### src/rtl/prog_clk_div.sv
`default_nettype none
// ============================================================================
//  Module   : prog_clk_div
//  Purpose  : Programmable clock divider. Emits a one-cycle tick once every D
//             enabled cycles. A new divisor is staged in a pending register and
//             takes effect only at a period boundary (or at once while idle).
//             Optional square-wave output, compiled in by defining the macro
//             PROG_CLK_DIV_SQUARE_EN; without it sq_out is tied to 0.
//  Revision : 1.0 - initial release
// ============================================================================
module prog_clk_div #(
   parameter int WIDTH       = 16,
   parameter int DEFAULT_DIV = 10000
) (
   input  logic             clk,
   input  logic             rst,
   input  logic             en,
   input  logic [WIDTH-1:0] div_val,
   input  logic             div_load,
   output logic             div_ack,
   output logic             pending,
   output logic             tick,
   output logic             sq_out
);

   localparam logic [WIDTH-1:0] c_default_div = WIDTH'(DEFAULT_DIV);
   localparam logic [WIDTH-1:0] c_one         = WIDTH'(1);

   logic [WIDTH-1:0] r_cnt;
   logic [WIDTH-1:0] r_div;
   logic [WIDTH-1:0] r_pend_val;
   logic             r_pending;
   logic             r_tick;
   logic             r_ack;

   logic [WIDTH-1:0] w_load_val;
   logic             w_wrap;

   // A zero divisor is meaningless, so it is promoted to 1 on capture.
   assign w_load_val = (div_val == '0) ? c_one : div_val;
   // Last cycle of the current period; only counts while enabled.
   assign w_wrap     = en && (r_cnt == (r_div - c_one));

   // Counter, active divisor and pending divisor bookkeeping.
   always_ff @(posedge clk) begin
      if (rst) begin
         r_cnt      <= '0;
         r_div      <= c_default_div;
         r_pend_val <= '0;
         r_pending  <= 1'b0;
      end else if (en) begin
         if (w_wrap) begin
            r_cnt <= '0;
            // A load landing on the boundary applies directly, overriding
            // anything already staged.
            if (div_load) begin
               r_div     <= w_load_val;
               r_pending <= 1'b0;
            end else if (r_pending) begin
               r_div     <= r_pend_val;
               r_pending <= 1'b0;
            end
         end else begin
            r_cnt <= r_cnt + c_one;
            if (div_load) begin
               r_pend_val <= w_load_val;
               r_pending  <= 1'b1;
            end
         end
      end else begin
         // While idle there is no period to protect: apply the staged
         // divisor immediately and restart the count.
         if (r_pending) begin
            r_div <= r_pend_val;
            r_cnt <= '0;
         end
         if (div_load) begin
            r_pend_val <= w_load_val;
         end
         r_pending <= div_load;
      end
   end

   // Registered tick at the start of each period and load acknowledge.
   always_ff @(posedge clk) begin
      if (rst) begin
         r_tick <= 1'b0;
         r_ack  <= 1'b0;
      end else begin
         r_tick <= en && (r_cnt == '0);
         r_ack  <= div_load;
      end
   end

   assign tick    = r_tick;
   assign div_ack = r_ack;
   assign pending = r_pending;

`ifdef PROG_CLK_DIV_SQUARE_EN
   logic [WIDTH:0] w_half;
   logic           r_sq;

   // High for the first ceil(D/2) counts; extra bit avoids overflow of D+1.
   assign w_half = ({1'b0, r_div} + (WIDTH+1)'(1)) >> 1;

   // Square wave, frozen while the counter is disabled.
   always_ff @(posedge clk) begin
      if (rst) begin
         r_sq <= 1'b0;
      end else if (en) begin
         r_sq <= ({1'b0, r_cnt} < w_half);
      end
   end

   assign sq_out = r_sq;
`else
   assign sq_out = 1'b0;
`endif

endmodule
`default_nettype wire

### config.mk
export PLATFORM = ihp-sg13g2
export DESIGN_NAME = prog_clk_div
export DESIGN_NICKNAME = d
export VERILOG_FILES = /design/src/rtl/prog_clk_div.sv
export SDC_FILE = /design/constraint.sdc
export NUM_CORES = 1
export LEC_CHECK = 0
export ABC_AREA = 1
export BUFFER_PORTS_ARGS = -buffer_cell sg13g2_buf_2
export CORE_ASPECT_RATIO = 1.2
export CORE_UTILIZATION = 30
export DETAILED_ROUTE_END_ITERATION = 8
export GPL_TIMING_DRIVEN = 0
export PLACE_DENSITY_LB_ADDON = 0.08
export SLEW_MARGIN = 15
export SYNTH_ARGS = -nofsm -noshare
export SYNTH_HDL_FRONTEND = slang
export SYNTH_SLANG_ARGS = --single-unit
### constraint.sdc
create_clock -name clk -period 1.9 [get_ports clk]
set_input_delay 0.285 -clock clk [delete_from_list [all_inputs] [get_ports clk]]
set_output_delay 0.285 -clock clk [all_outputs]
set_load 0.02 [all_outputs]
Word level (Yosys, flattened, before mapping) --
Cells that the tools add are included.
Cells by class: muxes and demuxes 14, reductions and logical operators 5, $add $sub $neg 2, eq/ne operators 4
Operators with widths (number):
- $mux 16 | 11
- $logic_not 16->1 | 2
- $add 16x1->16 const B | 1
- $eq 16x16->1 | 1
- $sub 16x1->16 const B | 1
- $mux 1 | 3
- $ne 3x1->1 const B | 1
- $logic_and 1x1->1 | 2
- $ne 2x1->1 const B | 1
- $ne 2x2->1 const B | 1
- $reduce_bool 2->1 | 1
Word-level totals: register bits after elaboration 51, bits of input ports 20, output and inout bits 4

Longest topological paths before layout --
Gate-level depths: netlist (run 1).
depth in word-level cells 5, gate-level depth with buffers 22, gate-level depth less buffers 20

Least setup slack after synthesis (run 1) --
OpenSTA, ideal clock, no wires.
kind register to register, start point register r_div[0], end point register r_cnt[2], buffers on the path 2, cell stages (with the launch flop) 18, slack -0.044 ns, arrival 1.824 ns, clock period less this slack 1.944 ns, cells stage by stage dfrbpq_1 -> nor2_2 -> nand3_1 -> nor3_2 -> nand3_1 -> nor3_2 -> nand3_1 -> nand2_1 -> nand2_1 -> xnor2_1 -> nor2b_1 -> nand3_1 -> buf_4 -> nand2_2 -> inv_2 -> o21ai_1 -> buf_2 -> nor2_1
Between the ends: cells in the longest elaborated chain, start to end 5
Ends and longest elaborated chain:
- from (decl) | line 30 | logic [WIDTH-1:0] r_div;
- from (signal assigned) | line 48 | r_div <= c_default_div;
- from (signal assigned) | line 57 | r_div <= w_load_val;
- from (signal assigned) | line 60 | r_div <= r_pend_val;
- $sub 16x1->16 | line 42 | assign w_wrap = en && (r_cnt == (r_div - c_one));
- $eq 16x16->1 | line 42
- $logic_and 1x1->1 | line 42
- $mux 16 | line 52 | if (w_wrap) begin
- $mux 16 | line 51 | end else if (en) begin
- to (signal assigned) | line 64 | r_cnt <= r_cnt + c_one;
- to (decl) | line 29 | logic [WIDTH-1:0] r_cnt;
Every way passes these cells. A chain may end at the register's enable or synchronous reset.

Worst setup path after layout (run 1) --
start point register r_div[0], end point register r_pend_val[13]
Between the ends: cells in the longest elaborated chain, start to end 4
Ends and longest elaborated chain:
- $sub 16x1->16 | line 42
- $eq 16x16->1 | line 42
- $logic_and 1x1->1 | line 42
- $ne 2x2->1 (no line)
- to (signal assigned) | line 66 | r_pend_val <= w_load_val;
- to (signal assigned) | line 78 | r_pend_val <= w_load_val;
- to (decl) | line 31 | logic [WIDTH-1:0] r_pend_val;
Every way passes these cells.

==> impl_metrics.json, run 1 <==
{
  "endpoint_kind": "flip-flop",
  "dieArea_mm2": 0.0293,
  "worstPathRequired_ns": 1.96,
  "synth_area_leaders": "dfrbpq_1 45%, nand2_1 9.9%, nor2_1 7.6%",
  "cp_max_fo": 8,
  "finalHoldViolCount": 0,
  "num_rows": 39,
  "yosys_register_bits": 51,
  "p_comb_share_pct": 13.2,
  "port_buffers": 22,
  "drt-pass1-iter-count": 4,
  "clock_path_buffers": 2,
  "pwr-share-seq_pct": 60.8,
  "cp-start-kind": "flip-flop",
  "arrival_ns": 2.23,
  "setup_viol": 48,
  "vias": 2814,
  "status": "complete, but fails checks",
  "first_iter_violations": 129,
  "cellInternalPower_mw": 2.02,
  "clkPwrFrac_pct": 26.0,
  "relSlewSlack_pct": 90.2,
  "fin_worst_skew_ns": 0.00435,
  "clock.fmax_ghz": 0.459,
  "switching_share_pct": 19.5,
  "synthCells": 416,
  "rsz0062_at_grt": "yes",
  "initial_core_util_pct": 30.4,
  "synth_warnings": 1,
  "diodes": 0,
  "synth_top_cell_area_share_pct": 45.0,
  "synth_ff_type": "dfrbpq_1",
  "postRouteAntennaNets": 0,
  "period_minus_slack_ns": 2.18,
  "fp.coreArea_mm2": 0.0183,
  "power_leakage_nw": 712,
  "p_sw_mw": 0.490,
  "p_per_area_mw_per_mm2": 345,
  "grt_pass1_wl_mm": 18.7,
  "fin_nets": 565,
  "worstMarginPinSlew_ns": 0.247,
  "layout_setup_ws_ns": -0.277,
  "grt-ovfl-total": 0,
  "cts_max_level": 3,
  "synth_area_leader_cell": "dfrbpq_1",
  "wire_per_inst_um": 21.0,
  "synthTopCellsByCount": "76 x nand2_1, 58 x nor2_1, 51 x dfrbpq_1, 50 x inv_1, 41 x nand3_1",
  "drc": 0,
  "grt_pass1_vias": 2931,
  "tritoncts": "built",
  "area_growth_pct": 31.1,
  "maxCapViolCount": 0,
  "io_pins": 24,
  "hp-class": "flip-flop to flip-flop",
  "synth_most_common_cell": "nand2_1",
  "track_usage_pct": 5.73,
  "peakVddDrop_v": 0.00498,
  "clk_pin_slew_worst_paths_ns": 0.03,
  "nWellTaps": 0,
  "grt_antenna_before_repair": 0,
  "clock_latency_ns": 0.18,
  "netlist_area_mm2": 0.00555,
  "wl_mm": 11.5,
  "grt_max_degree": 9,
  "via_per_inst": 5.13,
  "critPathKind": "flip-flop to flip-flop",
  "fp.dieH_um": 184,
  "final_area_mm2": 0.00727,
  "failed_checks": "negative setup slack",
  "drv_fanout": 0,
  "synth.distinct_cells": 24,
  "cts-root-buf": "buf_8",
  "fin_crit_sh_pct": 115,
  "cts_buffers": 9,
  "postSynthAreaPerCell_um2": 13.3,
  "cts_sinks": 51,
  "dp_hpwl_mm": 8.86,
  "drive_gt1_share_pct": 20.9,
  "synth-seq-area-share_pct": 45.0,
  "place.gp.congestion": 0.476,
  "tns_ns": -10.71,
  "slew_viol_final": 0,
  "placedInstanceArea_mm2": 0.00624,
  "fp.dieW_um": 159
}
[critical path, cell delays in order, from the launching register on]
cell and delay [ns]:
dfrbpq_2 0.19, nor2_2 0.08, nand4_1 0.13, buf_2 0.11
nor3_2 0.08, nand4_1 0.19, nor3_2 0.14, nand2_1 0.10
nand2_1 0.06, xnor2_1 0.08, nor2b_1 0.11, nand3_1 0.12
buf_8 0.11, buf_2 0.08, buf_8 0.07, nand2_2 0.04
buf_8 0.09, buf_16 0.07, buf_16 0.07, nor2_1 0.03
a21oi_1 0.06, nor2_1 0.04
[layout make-up]
cell class	count	area, um^2
fillers	1214	11000
multi-input cells	296	2830
flip-flops and latches	51	2500
repair buffers	68	818
tie cells	52	377
inverters	51	285
clock buffers	10	220
plain buffers	16	209
clock inverters	5	27.2
[worst paths after layout]
path	endpoint	from	depth (start not counted)	slack, ns
max reg2reg	r_pend_val[13]	r_div[0]	21	-0.28
min reg2reg	r_pend_val[15]	r_pend_val[15]	2	0.30
max	r_pend_val[13]	r_div[0]	21	-0.28
min	r_pend_val[15]	r_pend_val[15]	2	0.30
[what timing repair did]
action	in CTS	in global routing
setup buffers	29	5
gates resized for setup	54	40
endpoints found under the hold margin	0	0
pin swaps	18	10
hold buffers	0	0
endpoints found under the setup margin	48	49
[cell families after synthesis]
family	synth area share [%]
simple gates	32.1
buf+inv	7.33
compound gates	8.51
flops	45.0
xor+xnor	6.80
other cells	0.262
[power groups by stage]
stage | logic [mW] | clock network [mW] | registers [mW]
final | 0.330 | 0.653 | 1.53
after global routing | 0.371 | 0.730 | 1.53
after CTS | 0.307 | 0.685 | 1.52
after detailed placement | 0.250 | 0 | 1.54
after global placement | 0.234 | 0 | 1.54
after floorplan | 0.171 | 0 | 1.53
[placed cells by master, fill, tap and decap left out, types with 25 or more instances in the layout]
| cell | count |
|---|---|
| nand2_1 | 58 |
| buf_1 | 37 |
| xnor2_1 | 25 |
| tiehi | 51 |
| dfrbpq_1 | 49 |
| nand3_1 | 41 |
| buf_2 | 30 |
| o21ai_1 | 32 |
| inv_1 | 54 |
| nor2_1 | 43 |
[stage by stage]
step           utilization, %  hold WS (ns)  power (mW)  std cells  worst slack [ns]
2_1_floorplan               -         0.279        1.71        466           -0.0342
3_3_place_gp             33.5         0.289        1.77        488            -0.631
3_5_place_dp             34.2         0.293        1.79        504            -0.941
4_1_cts                  38.7         0.299        2.52        546            -0.300
5_1_grt                  39.8         0.292        2.63        549            -0.550
6_report                 39.8         0.303        2.51        549            -0.277
[sequential cells by signal, indices dropped and copies added (netlist names)]
register and count:
r_div 16, div_ack 1, r_cnt 16, tick 1, r_pend_val 16, pending 1
[per-layer routing]
| layer | global-route usage, % | routed length [um] | vias up |
|---|---|---|---|
| Metal1 | - | - | 1580 |
| Metal2 | 16.2 | 7050 | 1215 |
| Metal3 | 7.86 | 4350 | 19 |
| Metal4 | 0 | 132 | 0 |
| Metal5 | 0 | 0 | - |
No activity file was read; power rests on OpenSTA's default activity.
==> run 2, diff against run 1 <==
==> constraint.sdc (replaced) <==
create_clock -name clk -period 2.5 [get_ports clk]
set_input_delay 0.375 -clock clk [delete_from_list [all_inputs] [get_ports clk]]
set_output_delay 0.375 -clock clk [all_outputs]
set_load 0.02 [all_outputs]
==> run 2 against run 1 <==
  * Via count fell by 4.3%
  * Non-clock buffer count is 19 lower
  * Sequential share of layout area up 3.2 points
  * Clock-buffer cell count decreased by 1
  * Total power is 26% lower
  * Clock skew shrank 0.0017 ns
  * Register-to-register slack better by 0.57 ns
  * The run now ends clean
  * Sequential power is 24% lower
  * Critical endpoint is now r_cnt[15]
  * Fmax decreased by 1.5%
  * Routed wire length decreased by 6.6%
  * Sequential cell count unchanged
  * Clock power is 25% lower
  * Largest power group unchanged
==> impl_metrics.json, run 2 (synthesized netlist as in run 1, its figures left out) <==
{
  "place_ws_ns": -0.347,
  "dieArea_mm2": 0.0293,
  "cts_sinks": 51,
  "drc": 0,
  "cts_buffers": 9,
  "wire_per_inst_um": 20.4,
  "place.gp.congestion": 0.473,
  "grt_pass1_wl_mm": 17.4,
  "p_per_area_mw_per_mm2": 278,
  "clock_path_buffers": 2,
  "fin_worst_skew_ns": 0.00270,
  "clock_latency_ns": 0.18,
  "wl_mm": 10.8,
  "track_usage_pct": 5.39,
  "status": "complete, no violations",
  "p_comb_share_pct": 10.9,
  "layout_setup_ws_ns": 0.289,
  "wl_metal4_um": 193,
  "drv_fanout": 0,
  "setup_viol": 0,
  "grt_pass1_vias": 2789,
  "period_minus_slack_ns": 2.21,
  "worstMarginPinSlew_ns": 0.228,
  "slew_viol_final": 0,
  "vias": 2693,
  "regArea_mm2": 0.00250,
  "relSlewSlack_pct": 90.9,
  "switching_share_pct": 19.0,
  "first_iter_violations": 181,
  "fin_crit_sh_pct": 88.4,
  "critPathMaxStageDelay_ns": 0.20,
  "postRouteAntennaNets": 0,
  "pwr-share-seq_pct": 62.6,
  "critPathKind": "flip-flop to flip-flop",
  "reg.largest.list": "r_cnt x16, r_div x16, r_pend_val x16",
  "routed-wl-metal3_mm": 4.21,
  "cts-root-buf": "buf_8",
  "fp.dieH_um": 184,
  "finalHoldViolCount": 0,
  "clock.fmax_ghz": 0.452,
  "num_rows": 39,
  "fp.coreArea_mm2": 0.0183,
  "area_growth_pct": 19.9,
  "diodes": 0,
  "grt_antenna_before_repair": 0,
  "maxCapViolCount": 0,
  "cellInternalPower_mw": 1.50,
  "clk_pin_slew_worst_paths_ns": 0.03,
  "critPathSlowestCell": "dfrbpq_1",
  "peakVddDrop_v": 0.00298,
  "power_leakage_nw": 736,
  "hp-class": "flip-flop to flip-flop",
  "cp-start-kind": "flip-flop",
  "tns_ns": 0,
  "drive_gt1_share_pct": 11.0,
  "fp.dieW_um": 159,
  "cts_hold_buffers": 0,
  "final_common_cell": "nand2_1",
  "worstPathRequired_ns": 2.57,
  "cp_max_fo": 8,
  "drt-pass1-iter-count": 4,
  "fin_nets": 546,
  "initial_core_util_pct": 30.4,
  "power_mw": 1.85,
  "metal2Wirelength_mm": 6.37,
  "grt_max_degree": 9,
  "nWellTaps": 0,
  "arrival_ns": 2.28,
  "multi_input_area_mm2": 0.00265,
  "cts_max_level": 3,
  "grt-ovfl-total": 0,
  "via_per_inst": 5.09,
  "p_sw_mw": 0.352,
  "final_cell_mix": "76 x nand2_1, 57 x nor2_1, 55 x inv_1",
  "endpoint_kind": "flip-flop",
  "clkPwrFrac_pct": 26.5,
  "crit_chain": "nor2_2, nand3_1, buf_4, nor3_2, nand3_1, buf_4, nor3_2, nand3_1, nand2_1, nand2_1, nand2_1, nand3_1, nor2b_1, nand3_1, buf_4, nand2_2, buf_4, inv_2, o21ai_1, buf_2, buf_4, nor2_1",
  "fillers": 1260,
  "port_buffers": 22,
  "io_pins": 24,
  "dp_hpwl_mm": 8.74,
  "tritoncts": "built"
}
-- run 2: cell types whose count changed in the layout (fill, tap and decap cells not counted), moves of 6 or more --
cell,delta
a21oi_1,+9
buf_4,+6
nor2_2,-14
a21oi_2,-9
buf_8,-11
nand2_2,-18
nor2_1,+14
nand2_1,+18
buf_1,-10
-- run 2: layout make-up --
class,instances,share of cell area [%]
Sequential cell,51,37.6
Clock buffer,9,3.19
Buffer,16,1.97
Tie cell,52,5.68
Timing Repair Buffer,49,7.04
Clock inverter,5,0.409
Multi-Input combinational cell,296,39.9
Inverter,51,4.20
-- run 2: final timing paths --
path	slack, ns	cells past startpoint	end	start
setup / recovery	0.29	22	r_cnt[15]	r_div[0]
hold / removal	0.30	2	r_pend_val[1]	r_pend_val[1]
setup reg to reg	0.29	22	r_cnt[15]	r_div[0]
hold reg to reg	0.30	2	r_pend_val[1]	r_pend_val[1]
-- run 2: layer usage --
metal,track usage (%),part of all wire (%)
Metal5,0,0
Metal4,0,1.8
Metal3,7.76,39
Metal2,14.7,59
-- run 2: timing repair --
item,in CTS,in global routing
pin swaps,3,4
setup endpoints to repair,32,46
gates resized for setup,3,19
setup buffers,3,9
-- run 2: stage by stage --
| stage | instances | hold slack (ns) | util (%) | cell area, um^2 |
|---|---|---|---|---|
| after detailed placement | 504 | 0.292 | 34.1 | 6230 |
| after CTS | 521 | 0.302 | 35.6 | 6500 |
| after global placement | 488 | 0.289 | 33.5 | 6110 |
| after floorplan | 466 | 0.279 | - | 5910 |
| final | 529 | 0.301 | 36.4 | 6650 |
| after global routing | 529 | 0.318 | 36.4 | 6650 |
-- run 2: power by group through the flow --
stage | Clock, mW | Combinational (mW) | Sequential (mW)
finish | 0.490 | 0.201 | 1.16
global route | 0.543 | 0.231 | 1.16
CTS | 0.510 | 0.192 | 1.16
detailed placement | 0 | 0.189 | 1.17
global placement | 0 | 0.178 | 1.17
floorplan | 0 | 0.130 | 1.17
-- run 2: critical path: cells and delay by family (launching register included) --
family | cells | cell delay [ns]
and+or+nand+nor | 14 | 1.05
buffers and inverters | 7 | 0.71
DFF | 1 | 0.20
AOI/OAI and AO/OA | 1 | 0.13
==> run 3, diff against run 2 <==
--- a/config.mk
+++ b/config.mk
@@ -9,9 +9,9 @@
 export BUFFER_PORTS_ARGS = -buffer_cell sg13g2_buf_2
 export CORE_ASPECT_RATIO = 1.2
 export CORE_UTILIZATION = 30
+export CTS_BUF_LIST = sg13g2_buf_16
 export DETAILED_ROUTE_END_ITERATION = 8
 export GPL_TIMING_DRIVEN = 0
-export PLACE_DENSITY_LB_ADDON = 0.08
 export SLEW_MARGIN = 15
 export SYNTH_ARGS = -nofsm -noshare
 export SYNTH_HDL_FRONTEND = slang
==> run 3 against run 2 <==
  * Sequential share of layout area is 0.95 points lower
  * Final area is 2.5% higher
  * Sequential power hardly changed
  * Critical path type unchanged
  * Critical endpoint is now r_div[12]
  * Largest cell class unchanged
  * Largest power group unchanged
==> impl_metrics.json, run 3 (synthesized netlist as in run 1, its figures left out) <==
{
  "tritoncts": "built",
  "vias": 2781,
  "layout_setup_ws_ns": 0.245,
  "crit_chain": "nor2_2, nand4_1, nor3_2, nand4_1, nor3_2, nand4_1, nand2_1, nor2b_1, nor2_1, nand3_1, buf_4, nand2_2, buf_4, nand2_2, buf_1, buf_2, nand2_1, nor2b_1",
  "clock.fmax_ghz": 0.444,
  "reg.largest.list": "r_cnt x16, r_div x16, r_pend_val x16",
  "place.gp.congestion": 0.484,
  "path_common_cell": "nand4_1",
  "regArea_mm2": 0.00250,
  "num_rows": 39,
  "clk_pin_slew_worst_paths_ns": 0.02,
  "place_ws_ns": -0.228,
  "cts_hold_buffers": 0,
  "tns_ns": 0,
  "fin_worst_skew_ns": 0.00177,
  "final_common_cell": "nand2_1",
  "p_per_area_mw_per_mm2": 314,
  "first_iter_violations": 129,
  "cts_max_level": 3,
  "dieArea_mm2": 0.0293,
  "initial_core_util_pct": 30.4,
  "final_cell_mix": "76 x nand2_1, 58 x nor2_1, 55 x inv_1",
  "grt_antenna_before_repair": 0,
  "dp_hpwl_mm": 8.24,
  "power_mw": 2.14,
  "cp_max_fo": 8,
  "pwr-share-seq_pct": 54.3,
  "finalHoldViolCount": 0,
  "worstPathRequired_ns": 2.54,
  "track_usage_pct": 4.95,
  "fin_crit_sh_pct": 90.2,
  "slew_viol_final": 0,
  "grt_pass1_wl_mm": 16.4,
  "drv_fanout": 0,
  "cp-start-kind": "flip-flop",
  "fp.dieW_um": 159,
  "grt_max_degree": 9,
  "via_per_inst": 5.27,
  "arrival_ns": 2.30,
  "endpoint_kind": "flip-flop",
  "clkPwrFrac_pct": 36.5,
  "wire_per_inst_um": 19.3,
  "clock_path_buffers": 2,
  "cellInternalPower_mw": 1.75,
  "critPathKind": "flip-flop to flip-flop",
  "rsz0062_at_grt": "yes",
  "fp.coreArea_mm2": 0.0183,
  "drt-pass1-iter-count": 4,
  "status": "complete, no violations",
  "fillers": 1192,
  "drive_gt1_share_pct": 10.0,
  "area_growth_pct": 22.9,
  "p_sw_mw": 0.384,
  "power_leakage_nw": 742,
  "drc": 0,
  "setup_viol": 0,
  "maxCapViolCount": 0,
  "io_pins": 24,
  "grt-ovfl-total": 0,
  "wl_mm": 10.2,
  "diodes": 0,
  "multi_input_area_mm2": 0.00265,
  "critPathSlowestCell": "nand4_1",
  "clock_latency_ns": 0.16,
  "cts-root-buf": "buf_16",
  "nWellTaps": 0,
  "relSlewSlack_pct": 90.3,
  "fin_nets": 545,
  "cts_sinks": 51,
  "critPathMaxStageDelay_ns": 0.21,
  "worstMarginPinSlew_ns": 0.244,
  "p_comb_share_pct": 9.2,
  "fp.dieH_um": 184,
  "peakVddDrop_v": 0.00469,
  "cts_buffers": 9,
  "switching_share_pct": 17.9,
  "port_buffers": 22,
  "grt_pass1_vias": 2679,
  "period_minus_slack_ns": 2.25,
  "postRouteAntennaNets": 0,
  "hp-class": "flip-flop to flip-flop"
}
## run 3: stage by stage
stage / hold WS, ns / std cells / cell area, um^2 / utilization, %
2_1_floorplan: 0.279 / 466 / 5910 / -
3_3_place_gp: 0.289 / 488 / 6110 / 33.5
3_5_place_dp: 0.299 / 504 / 6230 / 34.1
4_1_cts: 0.306 / 520 / 6690 / 36.7
5_1_grt: 0.319 / 528 / 6810 / 37.3
6_report: 0.305 / 528 / 6810 / 37.3
## run 3: area by class of cell
cell class	instances	area share [%]
multi-input cells	296	38.9
flip-flops and latches	51	36.7
repair buffers	48	6.55
clock buffers	9	5.99
tie cells	52	5.54
inverters	51	4.10
plain buffers	16	1.89
clock inverters	5	0.399
## run 3: what timing repair did
item,CTS,global route
setup buffers,2,8
gates resized for setup,3,15
pin swaps,2,5
setup endpoints to repair,21,37
## run 3: power by group through the flow
| stage | combinational (mW) | clock, mW | sequential, mW |
|---|---|---|---|
| 2_1_floorplan | 0.130 | 0 | 1.17 |
| 3_3_place_gp | 0.172 | 0 | 1.17 |
| 3_5_place_dp | 0.185 | 0 | 1.17 |
| 4_1_cts | 0.188 | 0.798 | 1.16 |
| 5_1_grt | 0.222 | 0.832 | 1.16 |
| 6_report | 0.196 | 0.781 | 1.16 |
## run 3: worst paths after layout
kind | from | to | slack, ns | depth (start not counted)
setup / recovery | r_div[0] | r_div[12] | 0.25 | 18
hold / removal | r_pend_val[6] | r_pend_val[6] | 0.30 | 2
setup reg to reg | r_div[0] | r_div[12] | 0.25 | 18
hold reg to reg | r_pend_val[6] | r_pend_val[6] | 0.30 | 2
## run 3: routing by layer
metal	track usage, %	vias to the layer above	routed length (um)
Metal5	0	-	0
Metal2	14.7	1170	6060
Metal1	-	1537	-
Metal4	0.110	0	606
Metal3	6.15	74	3540
## run 3: worst max-delay path: cells and delay by family, from the launching register on
family	cells	cell delay [ns]
buf+inv	4	0.46
flops	1	0.20
simple gates	14	1.47
